**config.mk**
```make
export PLATFORM = ihp-sg13g2
export DESIGN_NAME = pad_scanner
export DESIGN_NICKNAME = d
export VERILOG_FILES = /design/src/rtl/pad_scanner.sv
export SDC_FILE = /design/constraint.sdc
export NUM_CORES = 1
export LEC_CHECK = 0
export BUFFER_PORTS_ARGS = -buffer_cell sg13g2_buf_2
export CORE_MARGIN = 22
export CORE_UTILIZATION = 42
export DETAILED_ROUTE_END_ITERATION = 8
export GPL_ROUTABILITY_DRIVEN = 0
export PLACE_DENSITY = 0.71
export SETUP_SLACK_MARGIN = 0.4
export SYNTH_ARGS = -nofsm -noshare
export SYNTH_HDL_FRONTEND = slang
export SYNTH_SLANG_ARGS = --single-unit
```
**constraint.sdc**
```tcl
create_clock -name clk -period 6.9 [get_ports clk]
set_input_delay 1.38 -clock clk [delete_from_list [all_inputs] [get_ports clk]]
set_output_delay 1.38 -clock clk [all_outputs]
set_load 0.05 [all_outputs]
```
**src/rtl/pad_scanner.sv**
```systemverilog
// pad_scanner: multi-pad serial game-controller scanner with frame debounce and press events
// Ports:
//   clk, reset          system clock, asynchronous active-high reset
//   poll_en, scan_req   automatic scan enable, one-cycle immediate scan request
//   pad_data            serial data from each pad (active low), bit p = pad p
//   pad_latch, pad_clk  registered strobe/shift clock shared by all pads (pad_clk idles high)
//   busy                scan in progress
//   frame_valid         one-cycle pulse when buttons/pressed are updated
//   buttons, pressed    held buttons and rising-edge events, pad p at [p*N_BITS +: N_BITS]
module pad_scanner #(
    parameter int N_PADS   = 2,
    parameter int N_BITS   = 8,
    parameter int HALF_DIV = 256,
    parameter int POLL_DIV = 131072,
    parameter int DEBOUNCE = 1
) (
    input  logic                       clk,
    input  logic                       reset,
    input  logic                       poll_en,
    input  logic                       scan_req,
    input  logic [N_PADS-1:0]          pad_data,
    output logic                       pad_latch,
    output logic                       pad_clk,
    output logic                       busy,
    output logic                       frame_valid,
    output logic [N_PADS*N_BITS-1:0]   buttons,
    output logic [N_PADS*N_BITS-1:0]   pressed
);
    localparam int W  = N_PADS * N_BITS;
    localparam int DW = $clog2(HALF_DIV);
    localparam int PW = $clog2(POLL_DIV);
    localparam int BW = $clog2(N_BITS);
    localparam logic [DW-1:0] DIV_MAX  = DW'(HALF_DIV - 1);
    localparam logic [PW-1:0] POLL_MAX = PW'(POLL_DIV - 1);
    localparam logic [BW-1:0] BIT_MAX  = BW'(N_BITS - 1);

    typedef enum logic [2:0] {IDLE, LATCH, SAMPLE, CLK_LO, DONE} state_t;

    state_t        state_q;
    logic [DW-1:0] div_q, div_d;
    logic [PW-1:0] poll_q, poll_d;
    logic          pending_q, pending_d;
    logic [BW-1:0] bit_q;
    logic [W-1:0]  raw_q, prev_q, buttons_q, pressed_q;
    logic          latch_q, clk_q, fv_q;
    logic          tick, poll_wrap, start;

    always_comb begin
        tick      = div_q == DIV_MAX;
        div_d     = tick ? '0 : div_q + 1'b1;
        poll_wrap = poll_en && poll_q == POLL_MAX;
        poll_d    = (poll_en && !poll_wrap) ? poll_q + 1'b1 : '0;
        start     = state_q == IDLE && tick && pending_q;
        // a new request in the same cycle as LATCH entry is kept for the next scan
        pending_d = (pending_q && !start) || scan_req || poll_wrap;
    end

    // raw_q/prev_q hold active-low frames, so all ones means nothing pressed
    always_ff @(posedge clk or posedge reset) begin
        if (reset) begin
            state_q   <= IDLE;
            div_q     <= '0;
            poll_q    <= '0;
            pending_q <= 1'b0;
            bit_q     <= '0;
            raw_q     <= '1;
            prev_q    <= '1;
            buttons_q <= '0;
            pressed_q <= '0;
            latch_q   <= 1'b0;
            clk_q     <= 1'b1;
            fv_q      <= 1'b0;
        end else begin
            div_q     <= div_d;
            poll_q    <= poll_d;
            pending_q <= pending_d;
            fv_q      <= 1'b0;
            pressed_q <= '0;
            case (state_q)
                IDLE: if (start) begin
                    state_q <= LATCH;
                    latch_q <= 1'b1;
                    bit_q   <= '0;
                end
                // bit_q doubles as the two-tick latch counter
                LATCH: if (tick) begin
                    if (bit_q != '0) begin
                        state_q <= SAMPLE;
                        latch_q <= 1'b0;
                        bit_q   <= '0;
                    end else bit_q <= bit_q + 1'b1;
                end
                SAMPLE: if (tick) begin
                    for (int p = 0; p < N_PADS; p++) raw_q[p*N_BITS + int'(bit_q)] <= pad_data[p];
                    if (bit_q == BIT_MAX) state_q <= DONE;
                    else begin
                        state_q <= CLK_LO;
                        clk_q   <= 1'b0;
                    end
                end
                CLK_LO: if (tick) begin
                    state_q <= SAMPLE;
                    clk_q   <= 1'b1;
                    bit_q   <= bit_q + 1'b1;
                end
                DONE: begin
                    state_q <= IDLE;
                    fv_q    <= 1'b1;
                    prev_q  <= raw_q;
                    if (DEBOUNCE == 0 || raw_q == prev_q) begin
                        buttons_q <= ~raw_q;
                        pressed_q <= ~raw_q & ~buttons_q;
                    end
                end
                default: state_q <= IDLE;
            endcase
        end
    end

    assign pad_latch   = latch_q;
    assign pad_clk     = clk_q;
    assign busy        = state_q != IDLE;
    assign frame_valid = fv_q;
    assign buttons     = buttons_q;
    assign pressed     = pressed_q;
endmodule

```
==> run_results.csv, run 1 <==
group,metric,value,unit
outcome,status,"finished with violations",
outcome,violations,"fanout limit",
cells_and_area,fillerInstances,1006,
drt,vias_per_cell,5.92,
power_and_ir_drop,ir_drop,1.20,mV
power_and_ir_drop,p_total,1.09,mW
yosys,yosysWarnings,1,
yosys,ys_seq_area_share,63.4,%
timing,finalCritPeriodShare,34.1,%
worst_setup_path,cp_max_fo,8,
worst_setup_path,path_class,"in -> async",
drt,ant_nets,0,
cells_and_area,fin_nets,464,
drt,drc_errors,0,
drt,num_vias,2778,
clock_tree,clock_path_buffers,2,
timing,fin_worst_skew,4.11,ps
yosys,synth_ff_type,"dfrbpq_1",
clock_tree,htree_levels,4,
worst_setup_path,cp_top_family,"buffers and inverters",
worst_setup_path,critPathRequiredTime,7050,ps
yosys,syn_avg_cell_area,19.9,um2
cells_and_area,antenna_cells,0,
job,cap_violations,0,
cells_and_area,multi_input_area,2510,um2
timing,worst_pin_slew,367,ps
min_path,hp-class,"reg -> reg",
die,io-pin-count,42,
yosys,synth.net_count,390,
global_routing,antenna_found_initial,0,
worst_setup_path,max_stage_delay,260,ps
cells_and_area,seq_area,4850,um2
timing,hold_viol,0,
clock_tree,ctsHoldBuffers,0,
worst_setup_path,critPathLaunchType,"input port",
clock_tree,clock-root-buffer,"buf_4",
timing,finalMaxSlewViolations,0,
yosys,ys_types,27,
clock_tree,cts_num_sinks,99,
timing,tns,0,ps
yosys,synthCells,384,
timing,rsz0062_at_grt,"no",
yosys,synth_seq_cells,99,
die,tapCellCount,0,
die,fp.dieW,179,um
placement,portBuffers,41,
yosys,synth.cell_area,7650,um2
worst_setup_path,cpMostUsedCell,"buf_1",
global_routing,grt_max_degree,17,
timing,max_slew_margin,85.3,%
power_and_ir_drop,p_leak,629,nW
worst_setup_path,crit_arrival,2510,ps
drt,dr.pass1.iters,4,
global_routing,first_global_vias,2894,
clock_tree,cts_tree,"done",
drt,drt_wl_total,11.0,mm
global_routing,grt_overflow,0,
worst_setup_path,critPathBufInv,6,
clock_tree,cts_resized,0,
clock_tree,cts_made_buffers,17,
clock_tree,clk_pin_slew,40,ps
drt,wire_per_inst,23.5,um
timing,setup_viol,0,
die,die_area,32000,um2
drt,dr.first_iter.drc_count,75,
timing,min_period,2360,ps
timing,fanout_violations,1,
timing,fmax,424,MHz
timing,timing.hold.ws,273,ps
die,initial_core_util,42.9,%
worst_setup_path,r2r_slack,5080,ps
cells_and_area,drive_above_1_share,13.2,%
die,fp.dieH,179,um
placement,dp_hpwl,8.27,mm
power_and_ir_drop,power.density,128,nW/um2
worst_setup_path,crit_path_end_kind,"asynchronous set/reset pin",
clock_tree,postCtsSetupBuffers,0,
global_routing,grt_pass1_wl,17.6,mm
clock_tree,clk_latency,340,ps
die,rows,35,
cells_and_area,syn2layout_area_growth,12.0,%
worst_setup_path,path_cells,"buf_2 > inv_1 > buf_1 > buf_1 > buf_1 > buf_1",
die,core_area,17800,um2
global_routing,grt_usage,4.86,%
worst_setup_path,crit_slowest_cell,"buf_1",
-- placed cells by master, fill, tap and decap left out, types with 2 or more instances in the layout --
cell	count
mux2_1	17
xnor2_1	17
and2_1	10
nand2b_1	2
a21o_1	3
inv_1	44
dfrbpq_1	99
o21ai_1	37
or3_1	2
a21oi_1	4
nand3_1	18
nor3_1	23
nand2_1	43
a22oi_1	2
buf_2	41
buf_8	16
nor2_1	16
buf_1	28
nand4_1	10
nor2b_1	3
nor4_1	6
xor2_1	22
-- stage by stage --
step                      area (um2)  utilization (%)  instances  setup WS [ps]
final                           8570             48.0        469           4540
after global routing            8570             48.0        469           4460
after CTS                       8570             48.0        469           4520
after detailed placement        8110             45.4        439           4150
after global placement          8110             45.4        439           4190
after floorplan                 7650                -        384           3610
-- sequential cells by signal, indices dropped and copies added, names as in the netlist, 3 cells and up --
signal,count
pressed,16
poll_q,17
raw_q,16
div_q,8
bit_q,3
prev_q,16
buttons,16
state_q,3
-- Yosys cell counts, types with 3 or more instances --
master	number	area (um2)
nand2_1	43	312
xor2_1	22	319
nor2b_1	3	27.2
mux2_1	17	308
buf_1	11	79.8
xnor2_1	17	247
and2_1	10	90.7
dfrbpq_1	99	4850
nor4_1	6	65.3
nand3_1	18	163
nor2_1	16	116
nand4_1	10	109
a21o_1	3	38.1
o21ai_1	37	336
nor3_1	23	209
inv_1	31	169
a21oi_1	4	36.3
-- worst paths after layout --
kind	endpoint	cells after the start	from
worst max-delay path	raw_q[13]$_DFFE_PP1P_	6	reset
worst min-delay path	pressed[3]$_DFF_PP0_	1	buttons[3]$_DFFE_PP0P_
worst max register to register	buttons[1]$_DFFE_PP0P_	7	state_q[1]$_DFFE_PP0P_
worst min register to register	pressed[3]$_DFF_PP0_	1	buttons[3]$_DFFE_PP0P_
max in group clk	busy	3	state_q[1]$_DFFE_PP0P_
min in group asynchronous	state_q[0]$_DFFE_PP0P_	2	reset
-- layout make-up --
cell class	count	share of cell area (%)
Inverter	31	1.97
Timing Repair Buffer	69	6.71
Clock inverter	13	0.826
Sequential cell	99	56.6
Multi-Input combinational cell	240	29.3
Clock buffer	17	4.57
-- cell families after synthesis --
| family | share of synthesized area [%] |
|---|---|
| xor gates and xnor gates | 7.40 |
| DFF | 63.4 |
| and+or+nand+nor | 15.8 |
| buffers and inverters | 3.75 |
| AOI/OAI and AO/OA | 5.64 |
| muxes | 4.03 |
-- report_power, final --
part,internal (mW),total (mW),switching (mW)
sequential,0.760,0.761,0.000995
combinational,0.00300,0.0126,0.00958
clock,0.181,0.320,0.139
-- layer usage --
layer	up-vias	wire [um]	track usage, %
Metal5	-	0	0
Metal4	0	90	0
Metal3	24	4610	7.33
Metal2	1231	6340	12.7
Metal1	1523	-	-
No activity file was read; power rests on OpenSTA's default activity.
==> run 2, diff against run 1 <==
--- a/config.mk
+++ b/config.mk
@@ -10,7 +10,7 @@
 export CORE_UTILIZATION = 42
 export DETAILED_ROUTE_END_ITERATION = 8
 export GPL_ROUTABILITY_DRIVEN = 0
-export PLACE_DENSITY = 0.71
+export PLACE_DENSITY = 0.73
 export SETUP_SLACK_MARGIN = 0.4
 export SYNTH_ARGS = -nofsm -noshare
 export SYNTH_HDL_FRONTEND = slang
==> constraint.sdc (replaced) <==
create_clock -name clk -period 1.94 [get_ports clk]
set_input_delay 0.388 -clock clk [delete_from_list [all_inputs] [get_ports clk]]
set_output_delay 0.388 -clock clk [all_outputs]
set_load 0.05 [all_outputs]
==> run_results.csv, run 2 (same netlist as run 1, synthesis figures left out) <==
group,metric,value,unit
timing,hold_viol,0,
placement,placed_area,8160,um2
worst_setup_path,crit_path_end_kind,"register",
die,core_area,17800,um2
drt,vias_per_cell,6.00,
timing,finalMaxSlewViolations,0,
clock_tree,clk_latency,340,ps
timing,fmax,704,MHz
timing,fanout_violations,1,
timing,fin_worst_skew,2.81,ps
clock_tree,cts_num_sinks,99,
timing,finalCritPeriodShare,73.2,%
cells_and_area,top_register,"poll_q",
drt,drc_errors,0,
power_and_ir_drop,power_frac_comb,1.3,%
timing,rsz0062_at_grt,"no",
job,cap_violations,0,
worst_setup_path,cp_top_family,"simple AND/OR/NAND/NOR gates",
clock_tree,clk_pin_slew,40,ps
worst_setup_path,critPathBufInv,2,
worst_setup_path,crit_slowest_cell,"dfrbpq_1",
cells_and_area,stdcell_area,8630,um2
cells_and_area,largest_register_ffs,17,
global_routing,grt_max_degree,17,
timing,setup_viol,0,
worst_setup_path,path_cells,"nor2_2 > nand2_1 > nor3_1 > nand4_1 > buf_1 > buf_1 > mux2_1",
timing,worst_pin_slew,357,ps
cells_and_area,layout_commonest_cell,"dfrbpq_1",
drt,dr.first_iter.drc_count,152,
global_routing,grt_usage,5.13,%
cells_and_area,drive_above_1_share,13.9,%
min_path,hold_path_startpoint,"poll_en",
placement,dp_hpwl,8.63,mm
timing,tns,0,ps
worst_setup_path,path_class,"reg -> reg",
worst_setup_path,critPathLaunchType,"register",
clock_tree,htree_levels,4,
global_routing,grt_overflow,0,
die,die_area,32000,um2
worst_setup_path,cpMostUsedCell,"buf_1",
global_routing,first_global_vias,2949,
outcome,violations,"fanout limit",
clock_tree,clock_path_buffers,2,
worst_setup_path,startpoint,"state_q[0]$_DFFE_PP0P_",
die,rows,35,
worst_setup_path,max_stage_delay,200,ps
clock_tree,cts_tree,"done",
cells_and_area,syn2layout_area_growth,12.9,%
clock_tree,cts_made_buffers,17,
drt,ant_nets,0,
cells_and_area,fin_nets,471,
drt,drt_wl_total,11.6,mm
timing,min_period,1420,ps
worst_setup_path,crit_arrival,1640,ps
drt,dr.pass1.iters,4,
power_and_ir_drop,seqPwrFrac,69.3,%
power_and_ir_drop,power.density,452,nW/um2
die,initial_core_util,42.9,%
clock_tree,clock-root-buffer,"buf_4",
die,fp.dieW,179,um
power_and_ir_drop,swShare,13.9,%
die,io-pin-count,42,
power_and_ir_drop,p_leak,621,nW
die,tapCellCount,0,
min_path,hp-class,"in -> reg",
power_and_ir_drop,intPower,3.36,mW
worst_setup_path,cp_max_fo,8,
global_routing,antenna_found_initial,0,
power_and_ir_drop,ir_drop,6.43,mV
worst_setup_path,critPathRequiredTime,2160,ps
placement,portBuffers,41,
die,fp.dieH,179,um
cells_and_area,final_cell_mix,"99 x dfrbpq_1, 43 x inv_1, 43 x nand2_1, 43 x buf_2, 37 x o21ai_1",
outcome,status,"finished with violations",
clock_tree,ctsHoldBuffers,0,
cells_and_area,antenna_cells,0,
global_routing,grt_pass1_wl,18.7,mm
drt,num_vias,2858,
worst_setup_path,reg2reg_from,"state_q[0]$_DFFE_PP0P_",
drt,wire_per_inst,24.3,um
power_and_ir_drop,clkPwrFrac,29.4,%
power_and_ir_drop,p_sw,0.544,mW
timing,max_slew_margin,85.8,%
-- run 2: cell type report --
class / count / area, um2
multi-input cells: 240 / 2510
fillers: 1013 / 9210
flip-flops and latches: 99 / 4850
inverters: 31 / 171
clock buffers: 17 / 392
clock inverters: 13 / 70.8
repair buffers: 76 / 637
-- run 2: metal layers --
metal   wire [um]  global-route usage (%)  up-vias
Metal2       6380                    13.7     1266
Metal3       4890                    7.55       49
Metal4        282                       0        0
Metal5          0                       0        -
Metal1          -                       -     1543
-- run 2: final timing paths --
| kind | cells after the start | endpoint | slack (ps) |
|---|---|---|---|
| worst min register to register | 1 | pressed[9]$_DFF_PP0_ | 270 |
| min in group asynchronous | 3 | pad_latch$_DFFE_PP0P_ | 430 |
| worst min-delay path | 2 | poll_q[16]$_DFF_PP0_ | 220 |
| max in group asynchronous | 5 | buttons[1]$_DFFE_PP0P_ | 1060 |
| worst max-delay path | 7 | buttons[2]$_DFFE_PP0P_ | 520 |
| worst max register to register | 7 | buttons[2]$_DFFE_PP0P_ | 520 |
-- run 2: power groups by stage --
stage               clock (mW)  combinational, mW  sequential, mW
global route              1.24             0.0549            2.70
CTS                       1.18             0.0493            2.70
global placement             0             0.0474            2.73
floorplan                    0             0.0284            2.74
detailed placement           0             0.0490            2.74
finish                    1.15             0.0490            2.71
-- run 2: repair_timing --
item	CTS	global route
endpoints found under the setup margin	0	8
setup buffers	0	1
resized for setup	0	0
-- run 2: stage by stage --
stage	utilization [%]	total power, mW	hold WS [ps]	setup WS, ps	std cells
2_1_floorplan	-	2.77	261	479	384
3_3_place_gp	45.7	2.78	263	550	445
3_5_place_dp	45.7	2.78	265	497	445
4_1_cts	48.3	3.93	199	482	475
5_1_grt	48.4	4.00	191	404	476
6_report	48.4	3.90	217	521	476
==> run 3, diff against run 2 <==
==> constraint.sdc (replaced) <==
create_clock -name clk -period 1.1 [get_ports clk]
set_input_delay 0.22 -clock clk [delete_from_list [all_inputs] [get_ports clk]]
set_output_delay 0.22 -clock clk [all_outputs]
set_load 0.05 [all_outputs]
==> run_results.csv, run 3 (same netlist as run 1, synthesis figures left out) <==
group,metric,value,unit
outcome,status,"finished with violations",
outcome,violations,"fanout limit, setup timing",
cells_and_area,layout_commonest_cell,"buf_1",
power_and_ir_drop,p_leak,546,nW
clock_tree,cts_tree,"done",
clock_tree,htree_levels,4,
worst_setup_path,reg2reg_depth,7,
power_and_ir_drop,swShare,14.4,%
worst_setup_path,path_class,"reg -> reg",
drt,drt_wl_total,13.6,mm
clock_tree,clk_latency,340,ps
drt,wl_metal2,8.07,mm
min_path,hp-class,"in -> reg",
timing,finalCritPeriodShare,109,%
power_and_ir_drop,power.density,639,nW/um2
clock_tree,cts_num_sinks,99,
drt,vias_per_cell,5.51,
cells_and_area,syn2layout_area_growth,42.5,%
worst_setup_path,crit_slowest_cell,"dfrbpq_2",
die,core_area,17800,um2
global_routing,grt_max_degree,17,
cells_and_area,antenna_cells,0,
worst_setup_path,critPathBufInv,2,
power_and_ir_drop,seqPwrFrac,68.6,%
clock_tree,clk_pin_slew,40,ps
global_routing,grt_usage,5.78,%
timing,timing.final.ws_setup,-95.7,ps
clock_tree,clock_path_buffers,2,
min_path,hold_path_startpoint,"scan_req",
placement,dp_hpwl,9.27,mm
die,initial_core_util,42.9,%
job,cap_violations,0,
timing,rsz0062_at_grt,"yes",
min_path,whs_path_depth,2,
cells_and_area,final_cell_mix,"97 x buf_1, 60 x buf_8, 53 x dfrbpq_1",
die,tapCellCount,0,
timing,worst_pin_slew,229,ps
timing,min_period,1200,ps
clock_tree,ctsHoldBuffers,0,
worst_setup_path,critPathLaunchType,"register",
die,die_area,32000,um2
placement,portBuffers,41,
global_routing,first_global_vias,3412,
worst_setup_path,critPathRequiredTime,1320,ps
die,rows,35,
min_path,hold_end,"pending_q$_DFF_PP0_",
die,fp.dieH,179,um
power_and_ir_drop,p_sw,1.01,mW
power_and_ir_drop,p_total,6.97,mW
timing,setup_viol,43,
global_routing,grt_pass1_wl,21.2,mm
worst_setup_path,path_cells,"xnor2_1 > nand4_1 > nor3_2 > nand4_1 > buf_4 > buf_8 > mux2_1",
worst_setup_path,r2r-end,"buttons[9]$_DFFE_PP0P_",
power_and_ir_drop,intPower,5.96,mW
power_and_ir_drop,power_frac_comb,1.5,%
worst_setup_path,startpoint,"prev_q[11]$_DFFE_PP1P_",
cells_and_area,fin_nets,580,
cells_and_area,drive_above_1_share,35.3,%
drt,dr.pass1.iters,4,
die,fp.dieW,179,um
drt,drc_errors,0,
drt,wire_per_inst,23.2,um
worst_setup_path,crit_path_end_kind,"register",
cells_and_area,top_register,"poll_q",
worst_setup_path,reg2reg_from,"prev_q[11]$_DFFE_PP1P_",
timing,max_slew_margin,90.9,%
timing,fanout_violations,1,
die,io-pin-count,42,
timing,fmax,836,MHz
global_routing,antenna_found_initial,0,
worst_setup_path,r2r_slack,-100,ps
worst_setup_path,cp_max_fo,7,
global_routing,grt_overflow,0,
drt,num_vias,3233,
drt,dr.first_iter.drc_count,124,
worst_setup_path,crit_arrival,1420,ps
cells_and_area,largest_register_ffs,17,
timing,tns,-2110,ps
power_and_ir_drop,clkPwrFrac,29.9,%
worst_setup_path,max_stage_delay,190,ps
timing,finalMaxSlewViolations,0,
drt,wl_metal3,5.38,mm
clock_tree,cts_made_buffers,17,
drt,ant_nets,0,
timing,hold_viol,0,
timing,fin_worst_skew,7.45,ps
clock_tree,clock-root-buffer,"buf_4",
drt,wl_metal4,192,um
worst_setup_path,cpMostUsedCell,"nand4_1",
timing,timing.hold.ws,63.9,ps
worst_setup_path,cp_top_family,"simple AND/OR/NAND/NOR gates",
power_and_ir_drop,ir_drop,12.1,mV
cells_and_area,fillerInstances,816,
[run 3: changes by cell type in the layout (fill, tap and decap cells not counted), sizes merged]
cell	delta
buf	+111
[run 3: area by class of cell]
class / count / area [um2] / share of cell area (%)
flip-flops and latches: 99 / 4930 / 45.2
multi-input cells: 240 / 2770 / 25.4
repair buffers: 185 / 2530 / 23.2
clock buffers: 19 / 406 / 3.73
inverters: 31 / 196 / 1.80
clock inverters: 13 / 70.8 / 0.649
[run 3: timing repair]
action                                  4_1_cts  5_1_grt
setup buffers                                34       21
hold endpoints to repair                      0        0
pin swaps                                    32       24
resized for setup                           136       50
endpoints found under the setup margin      131      131
[run 3: through the flow]
| stage | cells | util, % | cell area [um2] | worst slack [ps] |
|---|---|---|---|---|
| floorplan | 384 | - | 7900 | -119 |
| global placement | 500 | 49.7 | 8880 | -59.7 |
| global route | 587 | 61.1 | 10900 | -152 |
| CTS | 566 | 58.3 | 10400 | -73.5 |
| finish | 587 | 61.1 | 10900 | -95.7 |
| detailed placement | 500 | 49.7 | 8880 | -73.1 |
[run 3: power groups by stage]
stage / registers, mW / clock network [mW] / logic [mW]
after global placement: 4.83 / 0 / 0.0969
after CTS: 4.78 / 2.10 / 0.106
after floorplan: 4.83 / 0 / 0.0518
final: 4.78 / 2.09 / 0.104
after global routing: 4.77 / 2.25 / 0.116
after detailed placement: 4.83 / 0 / 0.0990
[run 3: layer usage]
| metal | part of all wire, % | global-route usage, % | up-vias |
|---|---|---|---|
| Metal1 | - | - | 1766 |
| Metal4 | 1.4 | 0.101 | 0 |
| Metal5 | 0 | 0 | - |
| Metal2 | 59 | 15.5 | 1424 |
| Metal3 | 39 | 8.42 | 43 |
[run 3: worst max-delay path by stage]
stage,to,slack [ps],cells past startpoint
3_5_place_dp,bit_q[1]$_DFFE_PP0P_,-70,7
6_report,buttons[9]$_DFFE_PP0P_,-100,7
4_1_cts,buttons[7]$_DFFE_PP0P_,-70,7
3_3_place_gp,buttons[6]$_DFFE_PP0P_,-60,7
5_1_grt,buttons[6]$_DFFE_PP0P_,-150,7
2_1_floorplan,raw_q[11]$_DFFE_PP1P_,-120,4
[run 3: worst reg2reg max path: stages (launching register included)]
cell and delay, ps:
dfrbpq_2 190, xnor2_1 100, nand4_1 150, nor3_2 130, nand4_1 130, buf_4 150
buf_8 100, mux2_1 140
